--- src/rtl/rtc_timekeeper.sv ---
// ---------------------------------------------------------------------------
// rtc_timekeeper
//   BCD time-of-day counter (HH:MM:SS, 24h internal) driven by a prescaled
//   one-cycle seconds enable in the clk domain. Supports run/pause, a
//   validated parallel preset, minute/hour edit buttons without carry and a
//   registered 12h display view.
//
//   Ports
//     clk           in   1   system clock, rising edge
//     reset         in   1   asynchronous active-low reset
//     run           in   1   1 = prescaler and time advance, 0 = frozen
//     edit_btns     in   2   [1] hour+1, [0] minute+1 (one-cycle pulses)
//     load          in   1   preset pulse, takes load_time if valid
//     load_time     in   20  24h BCD preset, same layout as current_time
//     mode_12h      in   1   display_time format select
//     current_time  out  20  {Ht[1:0],Hu[3:0],Mt[2:0],Mu[3:0],St[2:0],Su[3:0]}
//     display_time  out  20  current_time or its 12h form (one cycle later)
//     pm            out  1   hour >= 12 (same latency as display_time)
//     sec_tick      out  1   first cycle a new second is visible
//     day_wrap      out  1   with sec_tick on 23:59:59 -> 00:00:00
//     load_err      out  1   load rejected because of invalid BCD
// ---------------------------------------------------------------------------
module rtc_timekeeper #(
   parameter int CLK_FREQ_HZ = 100_000_000,
   parameter int TICK_DIV    = CLK_FREQ_HZ,
   parameter int CW          = $clog2(TICK_DIV)
) (
   input  logic        clk,
   input  logic        reset,
   input  logic        run,
   input  logic [1:0]  edit_btns,
   input  logic        load,
   input  logic [19:0] load_time,
   input  logic        mode_12h,
   output logic [19:0] current_time,
   output logic [19:0] display_time,
   output logic        pm,
   output logic        sec_tick,
   output logic        day_wrap,
   output logic        load_err
);

   localparam logic [CW-1:0] PRESC_LAST = CW'(TICK_DIV - 1);
   localparam logic [19:0]   LAST_SEC   = {2'd2, 4'd3, 3'd5, 4'd9, 3'd5, 4'd9};

   // ------------------------------------------------------------------------
   // BCD helpers
   // ------------------------------------------------------------------------

   // {tens[2:0], units[3:0]} modulo-60 increment (minutes or seconds)
   function automatic logic [6:0] inc_mod60(input logic [6:0] v);
      logic [2:0] tens;
      logic [3:0] units;
      tens  = v[6:4];
      units = v[3:0];
      if (units == 4'd9) begin
         if (tens == 3'd5) return 7'd0;
         return {tens + 3'd1, 4'd0};
      end
      return {tens, units + 4'd1};
   endfunction

   // {tens[1:0], units[3:0]} modulo-24 hour increment
   function automatic logic [5:0] inc_hour(input logic [5:0] v);
      logic [1:0] tens;
      logic [3:0] units;
      tens  = v[5:4];
      units = v[3:0];
      if (tens == 2'd2 && units == 4'd3) return 6'd0;
      if (units == 4'd9) return {tens + 2'd1, 4'd0};
      return {tens, units + 4'd1};
   endfunction

   // One-second advance with full ripple carry into minutes and hours
   function automatic logic [19:0] advance(input logic [19:0] t);
      logic       sec_carry;
      logic       min_carry;
      logic [19:0] n;
      sec_carry = (t[3:0] == 4'd9) && (t[6:4] == 3'd5);
      min_carry = sec_carry && (t[10:7] == 4'd9) && (t[13:11] == 3'd5);
      n         = t;
      n[6:0]    = inc_mod60(t[6:0]);
      if (sec_carry) n[13:7]  = inc_mod60(t[13:7]);
      if (min_carry) n[19:14] = inc_hour(t[19:14]);
      return n;
   endfunction

   // Preset acceptance: every field a legal BCD digit within its range
   function automatic logic load_ok(input logic [19:0] t);
      logic [1:0] ht;
      logic [3:0] hu;
      ht = t[19:18];
      hu = t[17:14];
      return (ht <= 2'd2) && (hu <= 4'd9) && !((ht == 2'd2) && (hu > 4'd3)) &&
             (t[13:11] <= 3'd5) && (t[10:7] <= 4'd9) &&
             (t[6:4] <= 3'd5) && (t[3:0] <= 4'd9);
   endfunction

   // 24h hour -> 12h hour; 20..23 need a tens borrow (20->08 .. 23->11)
   function automatic logic [19:0] to_12h(input logic [19:0] t);
      logic [1:0] ht;
      logic [3:0] hu;
      logic [19:0] n;
      ht = t[19:18];
      hu = t[17:14];
      n  = t;
      if (ht == 2'd0 && hu == 4'd0) begin
         n[19:14] = {2'd1, 4'd2};
      end else if (ht == 2'd1 && hu >= 4'd3) begin
         n[19:14] = {2'd0, hu - 4'd2};
      end else if (ht == 2'd2) begin
         if (hu <= 4'd1) n[19:14] = {2'd0, hu + 4'd8};
         else            n[19:14] = {2'd1, hu - 4'd2};
      end
      return n;
   endfunction

   function automatic logic is_pm(input logic [19:0] t);
      return (t[19:18] == 2'd2) || ((t[19:18] == 2'd1) && (t[17:14] >= 4'd2));
   endfunction

   // ------------------------------------------------------------------------
   // State
   // ------------------------------------------------------------------------
   logic [CW-1:0] r_presc;
   logic [19:0]   r_time;
   logic [19:0]   r_disp;
   logic          r_pm;
   logic          r_sec_tick;
   logic          r_day_wrap;
   logic          r_load_err;

   logic [CW-1:0] w_presc_nxt;
   logic [19:0]   w_time_nxt;
   logic          w_tick_nxt;
   logic          w_wrap_nxt;
   logic          w_err_nxt;

   // Priority load > edit > tick. A tick that loses is dropped, not queued.
   // A rejected load also blocks edit/tick for that cycle, so nothing moves.
   always_comb begin
      w_presc_nxt = r_presc;
      w_time_nxt  = r_time;
      w_tick_nxt  = 1'b0;
      w_wrap_nxt  = 1'b0;
      w_err_nxt   = 1'b0;
      if (load) begin
         if (load_ok(load_time)) begin
            w_time_nxt  = load_time;
            w_presc_nxt = '0;
         end else begin
            w_err_nxt = 1'b1;
         end
      end else if (edit_btns != 2'b00) begin
         if (edit_btns[0]) w_time_nxt[13:7]  = inc_mod60(r_time[13:7]);
         if (edit_btns[1]) w_time_nxt[19:14] = inc_hour(r_time[19:14]);
         w_time_nxt[6:0] = 7'd0;
         w_presc_nxt     = '0;
      end else if (run) begin
         if (r_presc == PRESC_LAST) begin
            w_presc_nxt = '0;
            w_time_nxt  = advance(r_time);
            w_tick_nxt  = 1'b1;
            w_wrap_nxt  = (r_time == LAST_SEC);
         end else begin
            w_presc_nxt = r_presc + CW'(1);
         end
      end
   end

   always_ff @(posedge clk or negedge reset) begin
      if (!reset) begin
         r_presc    <= '0;
         r_time     <= '0;
         r_sec_tick <= 1'b0;
         r_day_wrap <= 1'b0;
         r_load_err <= 1'b0;
      end else begin
         r_presc    <= w_presc_nxt;
         r_time     <= w_time_nxt;
         r_sec_tick <= w_tick_nxt;
         r_day_wrap <= w_wrap_nxt;
         r_load_err <= w_err_nxt;
      end
   end

   // Display view is registered from current_time, one cycle behind it
   always_ff @(posedge clk or negedge reset) begin
      if (!reset) begin
         r_disp <= '0;
         r_pm   <= 1'b0;
      end else begin
         r_disp <= mode_12h ? to_12h(r_time) : r_time;
         r_pm   <= is_pm(r_time);
      end
   end

   assign current_time = r_time;
   assign display_time = r_disp;
   assign pm           = r_pm;
   assign sec_tick     = r_sec_tick;
   assign day_wrap     = r_day_wrap;
   assign load_err     = r_load_err;

endmodule
--- config.mk ---
export PLATFORM = ihp-sg13g2
export DESIGN_NAME = rtc_timekeeper
export DESIGN_NICKNAME = d
export VERILOG_FILES = /design/src/rtl/rtc_timekeeper.sv
export SDC_FILE = /design/constraint.sdc
export NUM_CORES = 1
export LEC_CHECK = 0
export BUFFER_PORTS_ARGS = -buffer_cell sg13g2_buf_2
export CELL_PAD_IN_SITES_DETAIL_PLACEMENT = 0
export CELL_PAD_IN_SITES_GLOBAL_PLACEMENT = 2
export CORE_MARGIN = 20
export CORE_UTILIZATION = 34
export CTS_BUF_LIST = sg13g2_buf_4
export CTS_CLUSTER_SIZE = 8
export DETAILED_ROUTE_END_ITERATION = 6
export PLACE_DENSITY = 0.88
export SLEW_MARGIN = 20
export SYNTH_ARGS = -nofsm -noshare
export SYNTH_HDL_FRONTEND = slang
export SYNTH_SLANG_ARGS = --single-unit
--- constraint.sdc ---
create_clock -name clk -period 1.3 [get_ports clk]
set_input_delay 0.065 -clock clk [delete_from_list [all_inputs] [get_ports clk]]
set_output_delay 0.065 -clock clk [all_outputs]
set_load 0.01 [all_outputs]
==> impl_metrics.csv, run 1 <==
group,metric,value,unit
synth,ys_types,34,
clock_tree,cts_buffer_depth,2,
setup_path,r2r_setup_slack,-0.07,ns
power,power_density,667,nW/µm²
placed_design,place_inst,569,
min_path,min_to,"current_time[17]$_DFFE_PN0P_",
detailed_routing,vias_per_cell,5.96,
timing,holdWs,0.0448,ns
setup_path,start_kind,"register",
setup_path,required,1.44,ns
setup_path,arrival,1.51,ns
timing,fin_crit,1.37,ns
power,finalPower,5.71,mW
clock_tree,clock_latency,0.28,ns
clock_tree,htreeDepth,4,
setup_path,rr_worst_depth,7,
layout,drive_gt1_share,21.9,%
setup_path,timing.rr.end,"current_time[6]$_DFFE_PN0P_",
timing,clock.fmax,732,MHz
floorplanning,core_area,19100,µm²
synth,post_synth.cell_area_avg,16.4,µm²
floorplanning,std_cell_rows,36,
detailed_routing,wl,15500,µm
grt,grt_usage,6.33,%
setup_path,cp_cell_sequence,"nand4_1 > or4_1 > or3_1 > a221oi_1 > buf_2 > o21ai_1 > a22oi_1",
floorplanning,boundaryPins,71,
min_path,hold_depth,3,
clock_tree,cts_buffers,17,
floorplanning,dieArea,32800,µm²
layout,final_common_cell,"buf_1",
clock_tree,cts_root_buffer,"buf_4",
timing,hold_viol,0,
synth,ys_seq_area_share,51.4,%
grt,antenna_found_initial,0,
placed_design,dpl_cell_area,8040,µm²
layout,n_fill_cell,1208,
run_status,violations,"fanout limit, setup timing",
setup_path,crit_buf_inv,1,
timing,slew_headroom,90.3,%
timing,fin_crit_sh,105,%
synth,ys_warn_count,1,
placed_design,place.gp.congestion,0.549,
power,leakage,696,nW
timing,rsz0062_at_grt,"yes",
setup_path,cp_max_fo,3,
layout,nNetsFinal,627,
synth,synth_flop_cell,"dfrbpq_1",
setup_path,critPathMaxStageDelay,0.22,ns
min_path,worstHoldStart,"load_time[17]",
floorplanning,die_h,181,µm
floorplanning,initial_core_util,35.4,%
synth,synth_area,6770,µm²
detailed_routing,drtIter0Drc,192,
layout,fin_area,8560,µm²
floorplanning,die_x,181,µm
grt,grt_max_degree,17,
layout,synthToLayoutAreaGrowth,26.4,%
timing,slew_violations,0,
setup_path,worstReg2RegStart,"r_presc[15]$_DFFE_PN0P_",
timing,final.setup.tns,-0.655,ns
setup_path,worstSetupEndpointType,"register",
setup_path,critical-path-top-delay-family,"simple AND/OR/NAND/NOR gates",
setup_path,crit_path_top_delay_cell,"or4_1",
layout,diodes,0,
detailed_routing,ant_nets,0,
floorplanning,nWellTaps,0,
clock_tree,cts_tree,"built",
setup_path,path_class,"reg -> reg",
detailed_routing,num_vias,3615,
synth,syn_inst,412,
layout,final_cell_mix,"92 x buf_1, 91 x buf_2, 67 x dfrbpq_1",
timing,setup_ws,-0.0661,ns
grt,overflow,0,
run,cap_viol_max_count,0,
placed_design,io_buffer_count,70,
detailed_routing,drc_errors,0,
min_path,min-delay-path-class,"in -> reg",
grt,grt_pass1_vias,3704,
detailed_routing,drt_pass1_iterations,4,
placed_design,place_ws,-0.180,ns
layout,fin_cells,607,
grt,grt_pass1_wl,24200,µm
timing,finalSetupViolations,25,
detailed_routing,wl_per_cell,25.5,µm
timing,worst_pin_slew,0.242,ns
layout,fin_util,44.7,%
timing,skew,0.00625,ns
power,peakVddDrop,21900,µV
synth,ys_ff_latch,71,
run_status,status,"finished with violations",
clock_tree,numClockSinks,71,
clock_tree,clk_pin_slew,0.04,ns
timing,drv_fanout,1,
placed_design,dp_hpwl,12200,µm
synth,synthesis.nets,439,
worst register-to-register path: cells and delay by family, from the launching register on:
kind	cells	stage delay [ns]
AND/OR/NAND/NOR	3	0.54
AO/OA/AOI/OAI	3	0.37
flip-flops	1	0.19
buffers and inverters	1	0.13
cells in the mapped netlist (5+ instances only):
library cell	number	area, µm²
dfrbpq_1	71	3480
o21ai_1	49	445
nor2_1	44	319
nand2_1	22	160
inv_1	21	114
xor2_1	21	305
nand3_1	20	181
nand4_1	18	196
nor3_1	17	154
a21oi_1	15	136
a22oi_1	15	163
nand2b_1	15	136
buf_1	12	87.1
and2_1	11	99.8
nor4_1	9	98.0
or2_1	8	72.6
a21o_1	5	63.5
layout make-up:
type	count	area, µm²	share of cell area (%)
clock buffer	17	247	2.88
clock inverter	9	49.0	0.573
inverter	21	114	1.34
multi-input combinational	300	3050	35.6
sequential	71	3490	40.7
timing repair buffer	189	1610	18.8
where the power goes:
part / total [mW] / switching [mW] / internal [mW]
clock: 1.01 / 0.513 / 0.496
sequential: 3.55 / 0.137 / 3.41
combinational: 1.15 / 0.659 / 0.488
worst max-delay path by stage:
stage,cells after the start,end,start
6_report,7,current_time[6]$_DFFE_PN0P_,r_presc[15]$_DFFE_PN0P_
5_1_grt,9,current_time[9]$_DFFE_PN0P_,r_presc[0]$_DFFE_PN0P_
4_1_cts,7,current_time[6]$_DFFE_PN0P_,r_presc[16]$_DFFE_PN0P_
3_5_place_dp,9,r_presc[14]$_DFFE_PN0P_,load_time[2]
3_3_place_gp,10,current_time[3]$_DFFE_PN0P_,load_time[2]
2_1_floorplan,5,current_time[18]$_DFFE_PN0P_,current_time[7]$_DFFE_PN0P_
per-layer routing:
metal	vias to the layer above	GRT usage (%)	routed length [µm]
Metal1	1890	-	-
Metal2	1644	16.1	8400
Metal3	81	9.93	6560
Metal4	0	0	513
Metal5	-	0	0
timing repair:
| action | 4_1_cts | 5_1_grt |
|---|---|---|
| setup buffers | 5 | 6 |
| resized for setup | 8 | 16 |
| hold endpoints to repair | 2 | 0 |
| hold buffers | 2 | 0 |
| pin swaps | 23 | 17 |
| endpoints found under the setup margin | 31 | 36 |
state kept, by name, indices dropped and copies added, names as in the netlist:
name / cells
sec_tick: 1
load_err: 1
r_presc: 27
pm: 1
display_time: 20
day_wrap: 1
current_time: 20
cell families (layout without fill, tap and decap cells):
group | Yosys count | count (layout) | synth area share [%]
compound gates | 89 | 89 | 13.0
mux | 3 | 3 | 0.804
simple gates | 184 | 184 | 24.9
flops | 71 | 71 | 51.4
buf+inv | 41 | 236 | 4.77
xor+xnor | 24 | 24 | 5.15
Power figures use the tool's default switching activity.
==> run 2: changes to the inputs <==
--- a/config.mk
+++ b/config.mk
@@ -5,11 +5,12 @@
 export SDC_FILE = /design/constraint.sdc
 export NUM_CORES = 1
 export LEC_CHECK = 0
+export ABC_AREA = 1
 export BUFFER_PORTS_ARGS = -buffer_cell sg13g2_buf_2
 export CELL_PAD_IN_SITES_DETAIL_PLACEMENT = 0
 export CELL_PAD_IN_SITES_GLOBAL_PLACEMENT = 2
 export CORE_MARGIN = 20
-export CORE_UTILIZATION = 34
+export CORE_UTILIZATION = 33
 export CTS_BUF_LIST = sg13g2_buf_4
 export CTS_CLUSTER_SIZE = 8
 export DETAILED_ROUTE_END_ITERATION = 6
==> run 2 against run 1 <==
  * The flow still finishes with violations (fanout limit, setup timing)
  * Die area decreased by 1.6%
  * Worst setup slack improved by 0.0057 ns
  * Power decreased by 7.9%
  * Register-to-register slack about the same
  * Synthesized cell count increased by 4.6%
  * Sequential cell count unchanged
  * Sequential power decreased by 5%
  * Sequential share of layout area decreased by 0.077 points
  * Global-route usage increased by 0.11 points
  * Core utilization increased by 0.50 points
  * Critical path type unchanged
  * Largest cell class unchanged
==> impl_metrics.csv, run 2 <==
group,metric,value,unit
run_status,status,"finished with violations",
run_status,violations,"fanout limit, setup timing",
clock_tree,cts_buffer_depth,2,
floorplanning,boundaryPins,71,
power,leakage,678,nW
synth,synthesis.nets,458,
synth,synth_top_cell_area_share,54.0,%
clock_tree,cts_root_buffer,"buf_4",
floorplanning,dieArea,32300,µm²
placed_design,place_ws,-0.0938,ns
layout,drive_gt1_share,23.4,%
power,peakVddDrop,7550,µV
placed_design,io_buffer_count,70,
synth,syn_inst,431,
timing,fin_crit_sh,105,%
grt,overflow,0,
detailed_routing,drtIter0Drc,143,
timing,setup_ws,-0.0604,ns
run,cap_viol_max_count,0,
floorplanning,nWellTaps,0,
synth,ys_warn_count,1,
min_path,min-delay-path-class,"in -> reg",
setup_path,start_kind,"register",
min_path,worstHoldStart,"load_time[17]",
layout,diodes,0,
layout,synthToLayoutAreaGrowth,33.0,%
clock_tree,cts_tree,"built",
layout,fin_util,45.2,%
floorplanning,die_h,180,µm
layout,final_cell_mix,"102 x buf_1, 79 x buf_2, 69 x dfrbpq_1",
detailed_routing,drt-metal2-wl,8260,µm
timing,rsz0062_at_grt,"yes",
layout,largest_register,"r_presc",
timing,finalSetupViolations,17,
clock_tree,clk_pin_slew,0.04,ns
layout,final_common_cell,"buf_1",
setup_path,worstSetupEndpointType,"register",
layout,largest_reg_flops,27,
setup_path,path_class,"reg -> reg",
synth,ys_types,27,
grt,grt_max_degree,17,
grt,antenna_found_initial,0,
synth,post_synth.cell_area_avg,14.9,µm²
timing,hold_viol,0,
detailed_routing,ant_nets,0,
clock_tree,htreeDepth,4,
clock_tree,cts_buffers,17,
floorplanning,core_area,18900,µm²
setup_path,arrival,1.53,ns
synth,synth.most_common_cell,"nand2_1",
timing,holdWs,0.0247,ns
detailed_routing,drc_errors,0,
detailed_routing,wl_metal4,335,µm
floorplanning,initial_core_util,34.0,%
timing,drv_fanout,1,
synth,ys_ff_latch,71,
placed_design,place.gp.congestion,0.511,
floorplanning,die_x,180,µm
timing,worst_pin_slew,0.223,ns
timing,skew,0.00647,ns
grt,grt_pass1_vias,3692,
detailed_routing,metal3_length,6200,µm
detailed_routing,drt_pass1_iterations,4,
timing,slew_headroom,91.1,%
setup_path,worstReg2RegStart,"r_presc[2]$_DFFE_PN0P_",
clock_tree,clock_latency,0.29,ns
synth,synth_common_cells,"75 x nand2_1, 71 x dfrbpq_1, 60 x inv_1, 57 x nor2_1, 36 x o21ai_1",
setup_path,setup.worst_path.start,"r_presc[2]$_DFFE_PN0P_",
synth,synth_top_cell_by_area,"dfrbpq_1",
timing,clock.fmax,735,MHz
synth,synth_flop_cell,"dfrbpq_1",
synth,ys_seq_area_share,54.0,%
placed_design,dp_hpwl,11100,µm
detailed_routing,wl_per_cell,22.9,µm
timing,slew_violations,0,
timing,fin_crit,1.36,ns
setup_path,cp_max_fo,5,
setup_path,required,1.47,ns
layout,nNetsFinal,665,
synth,synth_area_leaders,"dfrbpq_1 54%, nand2_1 8.5%, nor2_1 6.4%",
clock_tree,numClockSinks,71,
detailed_routing,num_vias,3553,
grt,grt_usage,6.44,%
detailed_routing,vias_per_cell,5.51,
detailed_routing,wl,14800,µm
grt,grt_pass1_wl,23300,µm
synth,synth_area,6440,µm²
power,power_density,614,nW/µm²
floorplanning,std_cell_rows,36,
[run 2: area by class of cell]
| type | instances | area, µm² |
|---|---|---|
| fill | 1219 | 10400 |
| clock inverter | 9 | 49.0 |
| inverter | 61 | 343 |
| multi-input combinational | 294 | 2710 |
| clock buffer | 17 | 247 |
| timing repair buffer | 193 | 1730 |
| sequential | 71 | 3480 |
[run 2: worst max-delay path, stage by stage, from the launching register on]
cell and delay (ns):
dfrbpq_2 0.19, nand3_1 0.12, nor2_2 0.11, nand3_1 0.13
nor2_2 0.10, nand3b_1 0.11, buf_4 0.11, nor2_2 0.09
nand3_1 0.11, nor2b_1 0.11, nor2_2 0.05
[run 2: metal layers]
layer / track usage [%] / up-vias / part of all wire, %
Metal3: 10.0 / 61 / 42
Metal4: 0.113 / 0 / 2.3
Metal5: 0 / - / 0
Metal2: 16.3 / 1609 / 56
Metal1: - / 1883 / -
[run 2: power by group]
group / internal, mW / switching, mW
logic: 0.381 / 0.475
registers: 3.29 / 0.0962
clock network: 0.496 / 0.515
total: 4.17 / 1.09
[run 2: per-stage QoR]
| stage | total power, mW | std cells | TNS, ns | cell area, µm² |
|---|---|---|---|---|
| detailed placement | 4.23 | 580 | -0.521 | 7680 |
| global route | 5.50 | 645 | -5.11 | 8560 |
| CTS | 5.25 | 635 | -0.130 | 8270 |
| finish | 5.26 | 645 | -0.487 | 8560 |
| floorplan | 3.79 | 431 | 0 | 6440 |
| global placement | 4.22 | 580 | -0.312 | 7680 |
[run 2: repair_timing]
action / CTS / global route
hold endpoints to repair: 6 / 0
setup endpoints to repair: 27 / 39
setup buffers: 23 / 23
cloned: 0 / 0
pin swaps: 9 / 15
hold buffers: 6 / 0
resized for setup: 9 / 41
[run 2: cells by family after synthesis]
logic type	count (synthesis)	share of synthesized area, %
compound gates	69	10.5
xor+xnor	5	1.13
buf+inv	66	5.78
flops	71	54.0
simple gates	220	28.6
[run 2: path summary, 6_finish.rpt]
path	endpoint	slack [ns]	depth (start not counted)
min in group asynchronous	r_presc[16]$_DFFE_PN0P_	0.37	2
worst max-delay path	r_presc[25]$_DFFE_PN0P_	-0.06	10
worst min-delay path	current_time[17]$_DFFE_PN0P_	0.02	3
worst min register to register	display_time[5]$_DFF_PN0_	0.25	0
max in group asynchronous	display_time[9]$_DFF_PN0_	0.43	4
worst max register to register	r_presc[25]$_DFFE_PN0P_	-0.06	10
==> run 3: changes to the inputs <==
--- a/config.mk
+++ b/config.mk
@@ -6,15 +6,15 @@
 export NUM_CORES = 1
 export LEC_CHECK = 0
 export ABC_AREA = 1
-export BUFFER_PORTS_ARGS = -buffer_cell sg13g2_buf_2
 export CELL_PAD_IN_SITES_DETAIL_PLACEMENT = 0
 export CELL_PAD_IN_SITES_GLOBAL_PLACEMENT = 2
 export CORE_MARGIN = 20
-export CORE_UTILIZATION = 33
+export CORE_UTILIZATION = 36
 export CTS_BUF_LIST = sg13g2_buf_4
 export CTS_CLUSTER_SIZE = 8
 export DETAILED_ROUTE_END_ITERATION = 6
-export PLACE_DENSITY = 0.88
+export DONT_BUFFER_PORTS = 1
+export PLACE_DENSITY = 0.87
 export SLEW_MARGIN = 20
 export SYNTH_ARGS = -nofsm -noshare
 export SYNTH_HDL_FRONTEND = slang
==> run 3 against run 2 <==
  * The flow still finishes with violations (fanout limit, setup timing)
  * First-iteration DRC count up 9.1%
  * Final area down 4.9%
  * Hold slack worse by 0.018 ns
  * Clock power about the same
  * Power down 2.5%
  * Critical path depth unchanged
  * Via count down 6.6%
  * Die area down 6.5%
  * Non-clock buffer count down 68
  * Sequential share of layout area up 2.1 points
  * Core utilization up 2.3 points
  * Combinational power down 22%
  * Largest cell class unchanged
  * Highest routed layer is now Metal5
==> impl_metrics.csv, run 3 (synthesis results as in run 2) <==
group,metric,value,unit
grt,grt_pass1_vias,3434,
layout,final_cell_mix,"83 x buf_1, 70 x dfrbpq_1, 67 x inv_1",
power,power_density,630,nW/µm²
timing,drv_fanout,2,
min_path,hold_depth,3,
detailed_routing,wl,14200,µm
power,switchingPower,1.06,mW
floorplanning,dieArea,30200,µm²
power,power_frac_clock,19.7,%
timing,fin_crit_sh,108,%
setup_path,r2r_setup_slack,-0.10,ns
run_status,violations,"fanout limit, setup timing",
detailed_routing,drc_errors,0,
timing,fin_crit,1.40,ns
layout,diodes,0,
clock_tree,cts_root_buffer,"buf_4",
detailed_routing,drt_pass1_iterations,4,
grt,grt_pass1_wl,22300,µm
layout,fin_cells,577,
layout,n_fill_cell,1045,
layout,fin_util,47.5,%
floorplanning,die_x,174,µm
setup_path,cp_max_fo,4,
placed_design,dpl_cell_area,6970,µm²
layout,drive_gt1_share,13.9,%
clock_tree,cts_tree,"built",
floorplanning,boundaryPins,71,
clock_tree,numClockSinks,71,
timing,worst_pin_slew,0.236,ns
floorplanning,die_h,174,µm
setup_path,worstReg2RegStart,"r_presc[0]$_DFFE_PN0P_",
power,p_comb_share,13.1,%
layout,largest_register,"r_presc",
detailed_routing,wl_metal4,514,µm
timing,slew_headroom,90.6,%
timing,rsz0062_at_grt,"yes",
setup_path,critPathMaxStageDelay,0.19,ns
clock_tree,cts_buffers,17,
layout,largest_reg_flops,27,
clock_tree,clk_pin_slew,0.04,ns
min_path,min_to,"current_time[11]$_DFFE_PN0P_",
setup_path,cp_cell_sequence,"nand3_1 > nor2_2 > nand3_1 > nor2_2 > nand3_1 > buf_1 > nor3_2 > buf_2 > nand3_1 > a21oi_1",
setup_path,required,1.47,ns
detailed_routing,vias_per_cell,5.75,
power,p_int,4.07,mW
timing,finalSetupViolations,25,
detailed_routing,wl_per_cell,24.6,µm
layout,final_common_cell,"buf_1",
setup_path,start_kind,"register",
placed_design,place_ws,-0.0719,ns
placed_design,place_inst,502,
setup_path,arrival,1.57,ns
placed_design,io_buffer_count,0,
timing,clock.fmax,712,MHz
clock_tree,htreeDepth,4,
setup_path,crit_path_top_delay_cell,"dfrbpq_2",
timing,slew_violations,0,
detailed_routing,num_vias,3320,
setup_path,worstSetupEndpointType,"register",
timing,setup_ws,-0.104,ns
power,peakVddDrop,6510,µV
timing,final.setup.tns,-1.57,ns
detailed_routing,ant_nets,0,
placed_design,dp_hpwl,10300,µm
layout,fin_area,8140,µm²
run_status,status,"finished with violations",
min_path,worstHoldStart,"load",
layout,synthToLayoutAreaGrowth,26.5,%
floorplanning,initial_core_util,37.5,%
timing,holdWs,0.00688,ns
detailed_routing,metal3_length,6060,µm
timing,skew,0.00626,ns
detailed_routing,drtIter0Drc,156,
clock_tree,cts_buffer_depth,2,
grt,grt_max_degree,72,
power,finalPower,5.13,mW
clock_tree,clock_latency,0.29,ns
timing,hold_viol,0,
layout,nNetsFinal,597,
grt,overflow,0,
setup_path,path_class,"reg -> reg",
setup_path,cp_common_cell,"nand3_1",
run,cap_viol_max_count,0,
setup_path,setup.worst_path.start,"r_presc[0]$_DFFE_PN0P_",
power,leakage,599,nW
floorplanning,nWellTaps,0,
setup_path,rr_worst_depth,10,
grt,grt_usage,6.50,%
placed_design,place.gp.congestion,0.526,
power,pwr-share-seq,67.2,%
grt,antenna_found_initial,0,
setup_path,timing.rr.end,"r_presc[18]$_DFFE_PN0P_",
floorplanning,std_cell_rows,34,
min_path,min-delay-path-class,"in -> reg",
detailed_routing,drt-metal2-wl,7600,µm
floorplanning,core_area,17100,µm²
power,p_sw_share,20.6,%
## run 3: changes by cell type in the layout (fill, tap and decap cells not counted), sizes merged
cell | before | now
buf | 204 | 117
dlygate4sd3 | 6 | 25
## run 3: power by group through the flow
stage	registers [mW]	clock network [mW]	logic [mW]
floorplan	3.48	0	0.305
global placement	3.49	0	0.521
detailed placement	3.49	0	0.530
CTS	3.46	1.04	0.592
global route	3.47	1.15	0.759
finish	3.45	1.01	0.671
## run 3: routing by layer
metal | vias up | part of all wire, % | GRT usage [%]
Metal2 | 1495 | 53 | 16.4
Metal1 | 1747 | - | -
Metal5 | - | 0.20 | 0
Metal4 | 4 | 3.6 | 0.433
Metal3 | 74 | 43 | 9.94
## run 3: area by class of cell
class / count / area [µm²] / share of cell area, %
clock buffers: 17 / 247 / 3.03
clock inverters: 9 / 49.0 / 0.602
inverters: 61 / 337 / 4.14
multi-input cells: 294 / 2710 / 33.3
flip-flops and latches: 71 / 3480 / 42.7
repair buffers: 125 / 1320 / 16.2
## run 3: worst max path at each step
stage / to / cells past startpoint
6_report: r_presc[18]$_DFFE_PN0P_ / 10
5_1_grt: r_presc[17]$_DFFE_PN0P_ / 11
4_1_cts: current_time[18]$_DFFE_PN0P_ / 11
3_5_place_dp: current_time[18]$_DFFE_PN0P_ / 9
3_3_place_gp: current_time[19]$_DFFE_PN0P_ / 9
2_1_floorplan: r_presc[25]$_DFFE_PN0P_ / 9
## run 3: worst max-delay path: cells and delay by family (launching register included)
kind,cells,cell delay [ns]
buffers and inverters,2,0.22
flip-flops,1,0.19
AND/OR/NAND/NOR,7,0.78
AO/OA/AOI/OAI,1,0.08
## run 3: timing repair
action,CTS,global route
pin swaps,11,25
gates cloned,0,0
setup endpoints to repair,26,38
setup buffers,16,8
hold endpoints to repair,92,68
hold buffers,24,2
gates resized for setup,10,38
